**src/rtl/wb_stage_pipelined_if.sv**
```systemverilog
// MEM-to-WB bus for the write-back stage: captured instruction fields in,
// register-file write port and retire counter out.
interface wb_stage_pipelined_if #(
  parameter int unsigned DATA_WIDTH     = 32,
  parameter int unsigned REG_ADDR_WIDTH = 5,
  parameter int unsigned COUNT_WIDTH    = 32
);
  logic                      in_valid;
  logic                      in_stall;
  logic                      in_flush;
  logic                      in_mem_to_reg;
  logic                      in_reg_write;
  logic [1:0]                in_load_size;
  logic                      in_load_unsigned;
  logic [REG_ADDR_WIDTH-1:0] in_write_back_destination;
  logic [DATA_WIDTH-1:0]     in_alu_result;
  logic [DATA_WIDTH-1:0]     in_read_data;

  logic [DATA_WIDTH-1:0]     write_data_out;
  logic                      reg_write_out;
  logic [REG_ADDR_WIDTH-1:0] write_back_destination_out;
  logic                      wb_valid_out;
  logic [COUNT_WIDTH-1:0]    retired_count;

  modport master (
    output in_valid, in_stall, in_flush, in_mem_to_reg, in_reg_write,
           in_load_size, in_load_unsigned, in_write_back_destination,
           in_alu_result, in_read_data,
    input  write_data_out, reg_write_out, write_back_destination_out,
           wb_valid_out, retired_count
  );

  modport slave (
    input  in_valid, in_stall, in_flush, in_mem_to_reg, in_reg_write,
           in_load_size, in_load_unsigned, in_write_back_destination,
           in_alu_result, in_read_data,
    output write_data_out, reg_write_out, write_back_destination_out,
           wb_valid_out, retired_count
  );
endinterface

```
**src/rtl/wb_stage_pipelined.sv**
```systemverilog
// MIPS write-back stage: MEM/WB register with sub-word load formatting,
// stall/flush control, register-0 write suppression and a retire counter.
module wb_stage_pipelined #(
  parameter int unsigned DATA_WIDTH        = 32,
  parameter int unsigned REG_ADDR_WIDTH    = 5,
  parameter bit          ZERO_REG_SUPPRESS = 1'b1,
  parameter int unsigned COUNT_WIDTH       = 32
) (
  input logic                clk,
  input logic                reset_n,
  wb_stage_pipelined_if.slave wb
);

  logic [1:0]                offset;
  logic [7:0]                byte_lane;
  logic [15:0]               half_lane;
  logic                      ext_bit;
  logic [DATA_WIDTH-1:0]     load_data;
  logic [DATA_WIDTH-1:0]     sel_data;

  logic                      valid_q;
  logic                      reg_write_q;
  logic [DATA_WIDTH-1:0]     data_q;
  logic [REG_ADDR_WIDTH-1:0] dest_q;
  logic [COUNT_WIDTH-1:0]    count_q;
  logic                      retire;
  logic                      dest_is_zero;

  // Lane selection assumes a 32-bit word; halfword ignores offset[0].
  always_comb begin
    offset    = wb.in_alu_result[1:0];
    byte_lane = '0;
    case (offset)
      2'd0:    byte_lane = wb.in_read_data[7:0];
      2'd1:    byte_lane = wb.in_read_data[15:8];
      2'd2:    byte_lane = wb.in_read_data[23:16];
      default: byte_lane = wb.in_read_data[31:24];
    endcase
    half_lane = offset[1] ? wb.in_read_data[31:16] : wb.in_read_data[15:0];

    ext_bit   = 1'b0;
    load_data = wb.in_read_data;
    case (wb.in_load_size)
      2'b00: begin
        ext_bit   = ~wb.in_load_unsigned & byte_lane[7];
        load_data = {{(DATA_WIDTH-8){ext_bit}}, byte_lane};
      end
      2'b01: begin
        ext_bit   = ~wb.in_load_unsigned & half_lane[15];
        load_data = {{(DATA_WIDTH-16){ext_bit}}, half_lane};
      end
      default: load_data = wb.in_read_data;
    endcase

    sel_data = wb.in_mem_to_reg ? load_data : wb.in_alu_result;
  end

  assign retire = valid_q & ~wb.in_stall & ~wb.in_flush;

  always_ff @(posedge clk or negedge reset_n) begin
    if (!reset_n) begin
      valid_q     <= 1'b0;
      reg_write_q <= 1'b0;
      data_q      <= '0;
      dest_q      <= '0;
      count_q     <= '0;
    end else begin
      // Flush only clears valid; the held fields stay for observability.
      if (wb.in_flush) begin
        valid_q <= 1'b0;
      end else if (!wb.in_stall) begin
        valid_q     <= wb.in_valid;
        reg_write_q <= wb.in_reg_write;
        data_q      <= sel_data;
        dest_q      <= wb.in_write_back_destination;
      end
      if (retire) begin
        count_q <= count_q + COUNT_WIDTH'(1);
      end
    end
  end

  assign dest_is_zero                  = (dest_q == '0);
  assign wb.write_data_out             = data_q;
  assign wb.write_back_destination_out = dest_q;
  assign wb.wb_valid_out               = valid_q;
  assign wb.retired_count              = count_q;
  assign wb.reg_write_out              = valid_q & reg_write_q &
                                         ~(ZERO_REG_SUPPRESS & dest_is_zero);

endmodule

```
**src/flat_wrapper.sv**
```systemverilog
// flat-port wrapper written by rule: the top's interface ports become plain ports
module wb_stage_pipelined_flat 
#(
  parameter int unsigned DATA_WIDTH        = 32,
  parameter int unsigned REG_ADDR_WIDTH    = 5,
  parameter bit          ZERO_REG_SUPPRESS = 1'b1,
  parameter int unsigned COUNT_WIDTH       = 32
)
  (clk, reset_n, wb_in_valid, wb_in_stall, wb_in_flush, wb_in_mem_to_reg, wb_in_reg_write, wb_in_load_size, wb_in_load_unsigned, wb_in_write_back_destination, wb_in_alu_result, wb_in_read_data, wb_write_data_out, wb_reg_write_out, wb_write_back_destination_out, wb_wb_valid_out, wb_retired_count);
  wb_stage_pipelined_if #(.DATA_WIDTH(DATA_WIDTH), .REG_ADDR_WIDTH(REG_ADDR_WIDTH), .COUNT_WIDTH(COUNT_WIDTH)) wb_i ();
  input logic clk;
  input logic reset_n;
  input wire logic [$bits(wb_i.in_valid)-1:0] wb_in_valid;
  input wire logic [$bits(wb_i.in_stall)-1:0] wb_in_stall;
  input wire logic [$bits(wb_i.in_flush)-1:0] wb_in_flush;
  input wire logic [$bits(wb_i.in_mem_to_reg)-1:0] wb_in_mem_to_reg;
  input wire logic [$bits(wb_i.in_reg_write)-1:0] wb_in_reg_write;
  input wire logic [$bits(wb_i.in_load_size)-1:0] wb_in_load_size;
  input wire logic [$bits(wb_i.in_load_unsigned)-1:0] wb_in_load_unsigned;
  input wire logic [$bits(wb_i.in_write_back_destination)-1:0] wb_in_write_back_destination;
  input wire logic [$bits(wb_i.in_alu_result)-1:0] wb_in_alu_result;
  input wire logic [$bits(wb_i.in_read_data)-1:0] wb_in_read_data;
  output wire logic [$bits(wb_i.write_data_out)-1:0] wb_write_data_out;
  output wire logic [$bits(wb_i.reg_write_out)-1:0] wb_reg_write_out;
  output wire logic [$bits(wb_i.write_back_destination_out)-1:0] wb_write_back_destination_out;
  output wire logic [$bits(wb_i.wb_valid_out)-1:0] wb_wb_valid_out;
  output wire logic [$bits(wb_i.retired_count)-1:0] wb_retired_count;
  assign wb_i.in_valid = wb_in_valid;
  assign wb_i.in_stall = wb_in_stall;
  assign wb_i.in_flush = wb_in_flush;
  assign wb_i.in_mem_to_reg = wb_in_mem_to_reg;
  assign wb_i.in_reg_write = wb_in_reg_write;
  assign wb_i.in_load_size = wb_in_load_size;
  assign wb_i.in_load_unsigned = wb_in_load_unsigned;
  assign wb_i.in_write_back_destination = wb_in_write_back_destination;
  assign wb_i.in_alu_result = wb_in_alu_result;
  assign wb_i.in_read_data = wb_in_read_data;
  assign wb_write_data_out = wb_i.write_data_out;
  assign wb_reg_write_out = wb_i.reg_write_out;
  assign wb_write_back_destination_out = wb_i.write_back_destination_out;
  assign wb_wb_valid_out = wb_i.wb_valid_out;
  assign wb_retired_count = wb_i.retired_count;
  wb_stage_pipelined #(.DATA_WIDTH(DATA_WIDTH), .REG_ADDR_WIDTH(REG_ADDR_WIDTH), .ZERO_REG_SUPPRESS(ZERO_REG_SUPPRESS), .COUNT_WIDTH(COUNT_WIDTH)) u_core (.clk(clk), .reset_n(reset_n), .wb(wb_i));
endmodule
```
**config.mk**
```make
export PLATFORM = asap7
export DESIGN_NAME = wb_stage_pipelined_flat
export DESIGN_NICKNAME = d
export VERILOG_FILES = /design/src/rtl/wb_stage_pipelined_if.sv /design/src/rtl/wb_stage_pipelined.sv /design/src/flat_wrapper.sv
export SDC_FILE = /design/constraint.sdc
export NUM_CORES = 1
export LEC_CHECK = 0
export ABC_AREA = 1
export BUFFER_PORTS_ARGS = -buffer_cell BUFx3_ASAP7_75t_R
export CORE_ASPECT_RATIO = 0.5
export CORE_MARGIN = 1
export CORE_UTILIZATION = 56
export CORNER = TC
export DETAILED_ROUTE_END_ITERATION = 8
export PLACE_DENSITY_LB_ADDON = 0.15
export SETUP_SLACK_MARGIN = 5.0
export SYNTH_ARGS = -nofsm -noshare
export SYNTH_HDL_FRONTEND = slang
export SYNTH_SLANG_ARGS = --single-unit
```
**constraint.sdc**
```tcl
# times in ps, capacitances in fF
create_clock -name clk -period 600 [get_ports clk]
set_input_delay 30 -clock clk [delete_from_list [all_inputs] [get_ports clk]]
set_output_delay 30 -clock clk [all_outputs]
set_load 10 [all_outputs]
```
==> flow_summary.yaml, run 1 <==
status:
  status: "completed"
detailed_routing:
  dr.pass1.iters: 3
  vias_per_cell: 6.59
  ant_nets: 0
  routedWlPerCell_um: 1.83
  dr_total_vias: 5939
  drt_iter0_drc: 132
  m3_length_um: 823
  drc: 0
  wl_um: 1650
  wl_m4_um: 203
  wl_m2_um: 542
critical_path:
  critical_path_arrival_ps: 358
  cp-startpoint: "u_core.wb.retired_count[0]"
  worst-setup-path-type: "reg -> reg"
  rr_endpoint: "u_core.wb.retired_count[21]"
  r2r-start: "u_core.wb.retired_count[0]"
  end_kind: "flip-flop"
  path_max_fanout: 12
  required_ps: 652
  cp-endpoint: "u_core.wb.retired_count[21]"
  cp-start-kind: "flip-flop"
  ff2ff_setup_slack_ps: 294
  worst_r2r_path_depth: 7
worst_hold_path:
  worst_hold_path_type: "in -> reg"
die:
  dieArea_um2: 184
  start_util: 0.581
  dieHeight_um: 10.1
  core_um2: 126
  num_rows: 29
  ios: 150
  dieWidth_um: 18.2
final_layout:
  synthToLayoutAreaGrowth_pct: 29.2
  nNetsFinal: 917
  drive_gt1_frac: 0.330
  antennaDiodeCount: 0
  fillers: 681
synth:
  synth_most_common_cell: "INVx1"
  ys_types: 30
  ys_ff_latch: 71
  syn-instance-count: 579
  synth_common_cells: "104 x INVx1, 76 x NOR2x1, 72 x OAI21x1, 71 x DFFASRHQNx1, 61 x AO21x1"
  ys_seq_area_frac: 0.366
  synth_top_area_frac: 0.366
  synth_area_per_cell_um2: 0.127
  synth.area.top_cells: "DFFASRHQNx1 37%, OAI21x1 11%, NOR2x1 9.0%, AO21x1 7.3%, AOI21x1 7.0%"
  yosys_warnings: 1
  yosysTopAreaCell: "DFFASRHQNx1"
  synth_flop_cell: "DFFASRHQNx1"
  synthesis.area_um2: 73.5
  synth-async-reset-ratio: 1.00
sta:
  fmax_mhz: 3270
  hold_violations: 0
  skew_ps: 5.47
  setup_viol: 0
  setup_slack_ps: 294
  finalCriticalPeriod_ps: 306
  fin_crit_sh: 0.510
  slew_viol_final: 0
  grt_setup_unrepaired: "false"
  worstMarginPinSlew_ps: 238
  fin_tns_setup_ps: 0
  relSlewSlack: 0.256
clock_network:
  cts_sinks: 71
  cts_tree: "built"
  htreeDepth: 3
  numCtsBuffers: 9
  cts_root_buf: "BUFx4"
  clkTransAtPathRegs_ps: 28
  clock_latency_ps: 66
  cts_buffer_depth: 2
global_routing:
  grt_pass1_wl_um: 2670
  grt_usage: 0.113
  grt_max_degree: 72
  overflow: 0
  grt_pass1_vias: 5754
placement:
  dpl_worst_slack_ps: 275
  hpwl_um: 1270
  place.gp.congestion: 0.562
  portBuffers: 149
flow_run:
  drv_cap: 0
power_and_ir_drop:
  peakVddDrop_mv: 1.68
  p_leak_uw: 0.0701
  powerDensity_nw_per_um2: 4530
==> worst max-delay path, stage by stage, from the launching register on <==
cell         delay [ps]
DFFASRHQNx1          72
NOR2x1               28
NAND2x1              22
NOR2x2               24
NAND2x2              43
NOR3x1               52
AND2x2               36
NOR2x1               12
==> through the flow <==
| step | utilization | std cells | hold WS [ps] | cell area [um2] | total power [uW] |
|---|---|---|---|---|---|
| 2_1_floorplan | - | 649 | 8.84 | 76.6 | 283 |
| 3_3_place_gp | 0.708 | 833 | 53.3 | 89.5 | 332 |
| 3_5_place_dp | 0.708 | 833 | 53.5 | 89.5 | 333 |
| 4_1_cts | 0.750 | 900 | 0.187 | 94.9 | 431 |
| 5_1_grt | 0.751 | 901 | 0.160 | 94.9 | 443 |
| 6_report | 0.751 | 901 | 1.97 | 94.9 | 430 |
==> metal layers <==
| layer | GRT usage | up-vias | share of wire |
|---|---|---|---|
| M1 | - | 2302 | - |
| M2 | 0.239 | 3100 | 0.33 |
| M3 | 0.241 | 438 | 0.50 |
| M4 | 0.0433 | 99 | 0.12 |
| M5 | 0.0287 | 0 | 0.046 |
| M6 | 0 | 0 | 0 |
| M7 | 0 | - | 0 |
==> layout make-up <==
type / count / area, um2 / area share
multi-input cells: 376 / 39.9 / 0.421
flip-flops and latches: 71 / 26.9 / 0.283
clock buffers: 10 / 1.09 / 0.0115
tie cells: 71 / 3.11 / 0.0327
well taps: 58 / 1.69 / 0.0178
clock inverters: 6 / 0.539 / 0.00568
repair buffers: 203 / 17.0 / 0.179
inverters: 106 / 4.67 / 0.0491
==> state kept, by name, indices dropped and copies added (netlist names) <==
register / count
u_core.wb.write_back_destination_out: 5
u_core.wb.write_data_out: 32
u_core.reg_write_q: 1
u_core.wb.wb_valid_out: 1
u_core.wb.retired_count: 32
==> report_power, final <==
group	internal, uW	switching, uW	total [uW]
Combinational	67.0	128	195
Clock	37.7	56.7	94.4
Sequential	127	14.2	141
Total	231	199	430
==> how the worst min path moves through the flow <==
stage | from | to | slack, ps | depth (start not counted)
after CTS | wb_in_read_data[0] | u_core.wb.write_data_out[0] | 0.2 | 4
after global placement | wb_in_write_back_destination[1] | u_core.wb.write_back_destination_out[1] | 53 | 2
after global routing | wb_in_read_data[0] | u_core.wb.write_data_out[0] | 0.2 | 4
after floorplan | reset_n | u_core.reg_write_q | 9 | 0
after detailed placement | wb_in_write_back_destination[3] | u_core.wb.write_back_destination_out[3] | 54 | 2
final | wb_in_read_data[0] | u_core.wb.write_data_out[0] | 2 | 4
==> layout by cell type (no fill, tap or decap), types with 14 or more instances in the layout <==
cell type,count
AND2x2,20
DFFASRHQNx1,71
NAND2x1,28
OAI21x1,72
NOR2x1,76
XOR2x2,14
TIEHIx1,71
BUFx3,151
AOI21x1,44
BUFx2,52
AO21x1,61
INVx1,104
==> kinds of logic (layout without fill, tap and decap cells) <==
family	Yosys count	in the layout	share of synthesized area
simple gates	160	160	0.212
compound gates	202	202	0.301
xor+xnor	14	14	0.0305
other cells	1	71	0.000595
flops	71	71	0.366
buf+inv	131	325	0.0900
==> repair_timing <==
| item | CTS | global route |
|---|---|---|
| setup endpoints to repair | 0 | 0 |
| resized for setup | 0 | 0 |
| hold buffers | 51 | 1 |
| setup buffers | 0 | 0 |
| hold endpoints to repair | 38 | 10 |
No activity file was read; power rests on OpenSTA's default activity.
==> inputs of run 2 (changes only) <==
--- a/config.mk
+++ b/config.mk
@@ -5,11 +5,11 @@
 export SDC_FILE = /design/constraint.sdc
 export NUM_CORES = 1
 export LEC_CHECK = 0
-export ABC_AREA = 1
+export ABC_AREA = 0
 export BUFFER_PORTS_ARGS = -buffer_cell BUFx3_ASAP7_75t_R
 export CORE_ASPECT_RATIO = 0.5
 export CORE_MARGIN = 1
-export CORE_UTILIZATION = 56
+export CORE_UTILIZATION = 53
 export CORNER = TC
 export DETAILED_ROUTE_END_ITERATION = 8
 export PLACE_DENSITY_LB_ADDON = 0.15
==> constraint.sdc (replaced) <==
# times in ps, capacitances in fF
create_clock -name clk -period 310 [get_ports clk]
set_input_delay 15.5 -clock clk [delete_from_list [all_inputs] [get_ports clk]]
set_output_delay 15.5 -clock clk [all_outputs]
set_load 10 [all_outputs]
==> flow_summary.yaml, run 2 <==
synth:
  syn-instance-count: 450
  synthesis.area_um2: 63.5
  synth_area_per_cell_um2: 0.141
  synth_flop_cell: "DFFASRHQNx1"
  synth_most_common_cell: "INVx1"
  ys_ff_latch: 71
  yosys_warnings: 1
  ys_seq_area_frac: 0.424
  ys_types: 29
  synth_common_cells: "89 x INVx1, 71 x DFFASRHQNx1, 26 x BUFx2, 24 x OAI21x1, 23 x OR3x1"
  synth-async-reset-ratio: 1.00
  yosysTopAreaCell: "DFFASRHQNx1"
  synth_top_area_frac: 0.424
  synth.area.top_cells: "DFFASRHQNx1 42%, INVx1 6.1%, OAI21x1 4.4%, OAI22x1 3.9%, OA211x2 3.9%"
global_routing:
  overflow: 0
  grt_pass1_wl_um: 2550
  grt_usage: 0.115
  grt_pass1_vias: 5386
  grt_max_degree: 72
placement:
  hpwl_um: 1150
  dp.cells: 724
  dpl_worst_slack_ps: 8.92
  portBuffers: 149
  place.gp.congestion: 0.551
critical_path:
  cp-start-kind: "flip-flop"
  cp-startpoint: "u_core.wb.wb_valid_out"
  path_max_fanout: 8
  r2r-start: "u_core.wb.wb_valid_out"
  critical_path_arrival_ps: 344
  required_ps: 356
  worst-setup-path-type: "reg -> reg"
  end_kind: "flip-flop"
clock_network:
  clkTransAtPathRegs_ps: 23
  cts_sinks: 71
  clock_latency_ps: 65
  cts_root_buf: "BUFx4"
  cts_buffer_depth: 2
  cts_tree: "built"
  htreeDepth: 3
  numCtsBuffers: 9
detailed_routing:
  dr.pass1.iters: 3
  dr_total_vias: 5664
  drt_iter0_drc: 99
  m3_length_um: 773
  vias_per_cell: 6.73
  wl_m4_um: 214
  routedWlPerCell_um: 1.87
  drc: 0
  ant_nets: 0
  wl_um: 1570
  wl_m2_um: 502
final_layout:
  synthToLayoutAreaGrowth_pct: 43.0
  nNetsFinal: 860
  antennaDiodeCount: 0
  instances_no_fill: 841
  utilization: 0.777
  drive_gt1_frac: 0.482
  final_common_cell: "BUFx3"
  final_cell_mix: "177 x BUFx3, 101 x BUFx2, 89 x INVx1"
die:
  start_util: 0.544
  dieArea_um2: 170
  dieWidth_um: 17.5
  num_rows: 28
  ios: 150
  core_um2: 117
  dieHeight_um: 9.74
sta:
  worstMarginPinSlew_ps: 233
  setup_slack_ps: 11.9
  hold_violations: 0
  slew_viol_final: 0
  setup_viol: 0
  grt_setup_unrepaired: "false"
  relSlewSlack: 0.270
  finalCriticalPeriod_ps: 298
  fmax_mhz: 3350
  fin_tns_setup_ps: 0
  fin_crit_sh: 0.962
  skew_ps: 4.81
flow_run:
  drv_cap: 0
worst_hold_path:
  worst_hold_path_type: "in -> reg"
  hp-start: "wb_in_write_back_destination[0]"
power_and_ir_drop:
  power_uw: 878
  powerDensity_nw_per_um2: 9680
  peakVddDrop_mv: 2.79
  p_leak_uw: 0.0674
status:
  status: "completed"
## run 2: layer usage
layer	GRT usage	share of wire	vias up
M7	0	0	-
M6	0	0	0
M5	0.0371	0.050	2
M4	0.0510	0.14	109
M3	0.232	0.49	421
M2	0.242	0.32	2994
M1	-	-	2138
## run 2: worst paths after layout
path | end | slack [ps] | cells past startpoint
setup / recovery | u_core.wb.retired_count[16] | 12 | 5
hold / removal | u_core.wb.write_back_destination_out[0] | 3 | 4
setup reg to reg | u_core.wb.retired_count[16] | 12 | 5
hold reg to reg | u_core.wb.write_data_out[25] | 57 | 1
max in group asynchronous | u_core.wb.write_data_out[12] | 196 | 5
min in group asynchronous | u_core.wb.write_data_out[13] | 27 | 4
## run 2: final cells by class
type	count	area, um2
Multi-Input combinational cell	260	30.4
Sequential cell	71	26.9
Fill cell	610	26.0
Timing Repair Buffer	279	23.0
Inverter	89	3.89
Tie cell	71	3.11
Tap cell	56	1.63
Clock buffer	12	1.53
Clock inverter	3	0.277
## run 2: where the power goes
group	switching [uW]	internal (uW)
logic	241	151
clock network	100	97.6
registers	26.7	263
## run 2: what timing repair did
action                                 CTS  global route
setup endpoints to repair                0             8
setup buffers                            0             1
hold buffers                            99             2
endpoints found under the hold margin   90            10
resized for setup                        0             2
## run 2: through the flow
stage / cell area [um2] / hold WS, ps
2_1_floorplan: 66.5 / -5.66
3_3_place_gp: 81.5 / 33.0
3_5_place_dp: 81.5 / 33.5
4_1_cts: 90.5 / 0.570
5_1_grt: 90.8 / 0.174
6_report: 90.8 / 2.84
## run 2: cells by family after synthesis
family | synth area share
xor+xnor | 0.0462
buf+inv | 0.0963
simple gates | 0.122
compound gates | 0.311
flops | 0.424
other cells | 0.000689
## run 2: worst max-delay path, cell delays in order, from the launching register on
cell	delay (ps)
DFFASRHQNx1	64
OR3x1	35
OR4x2	61
OR3x1	50
OR3x1	39
XNOR2x2	30
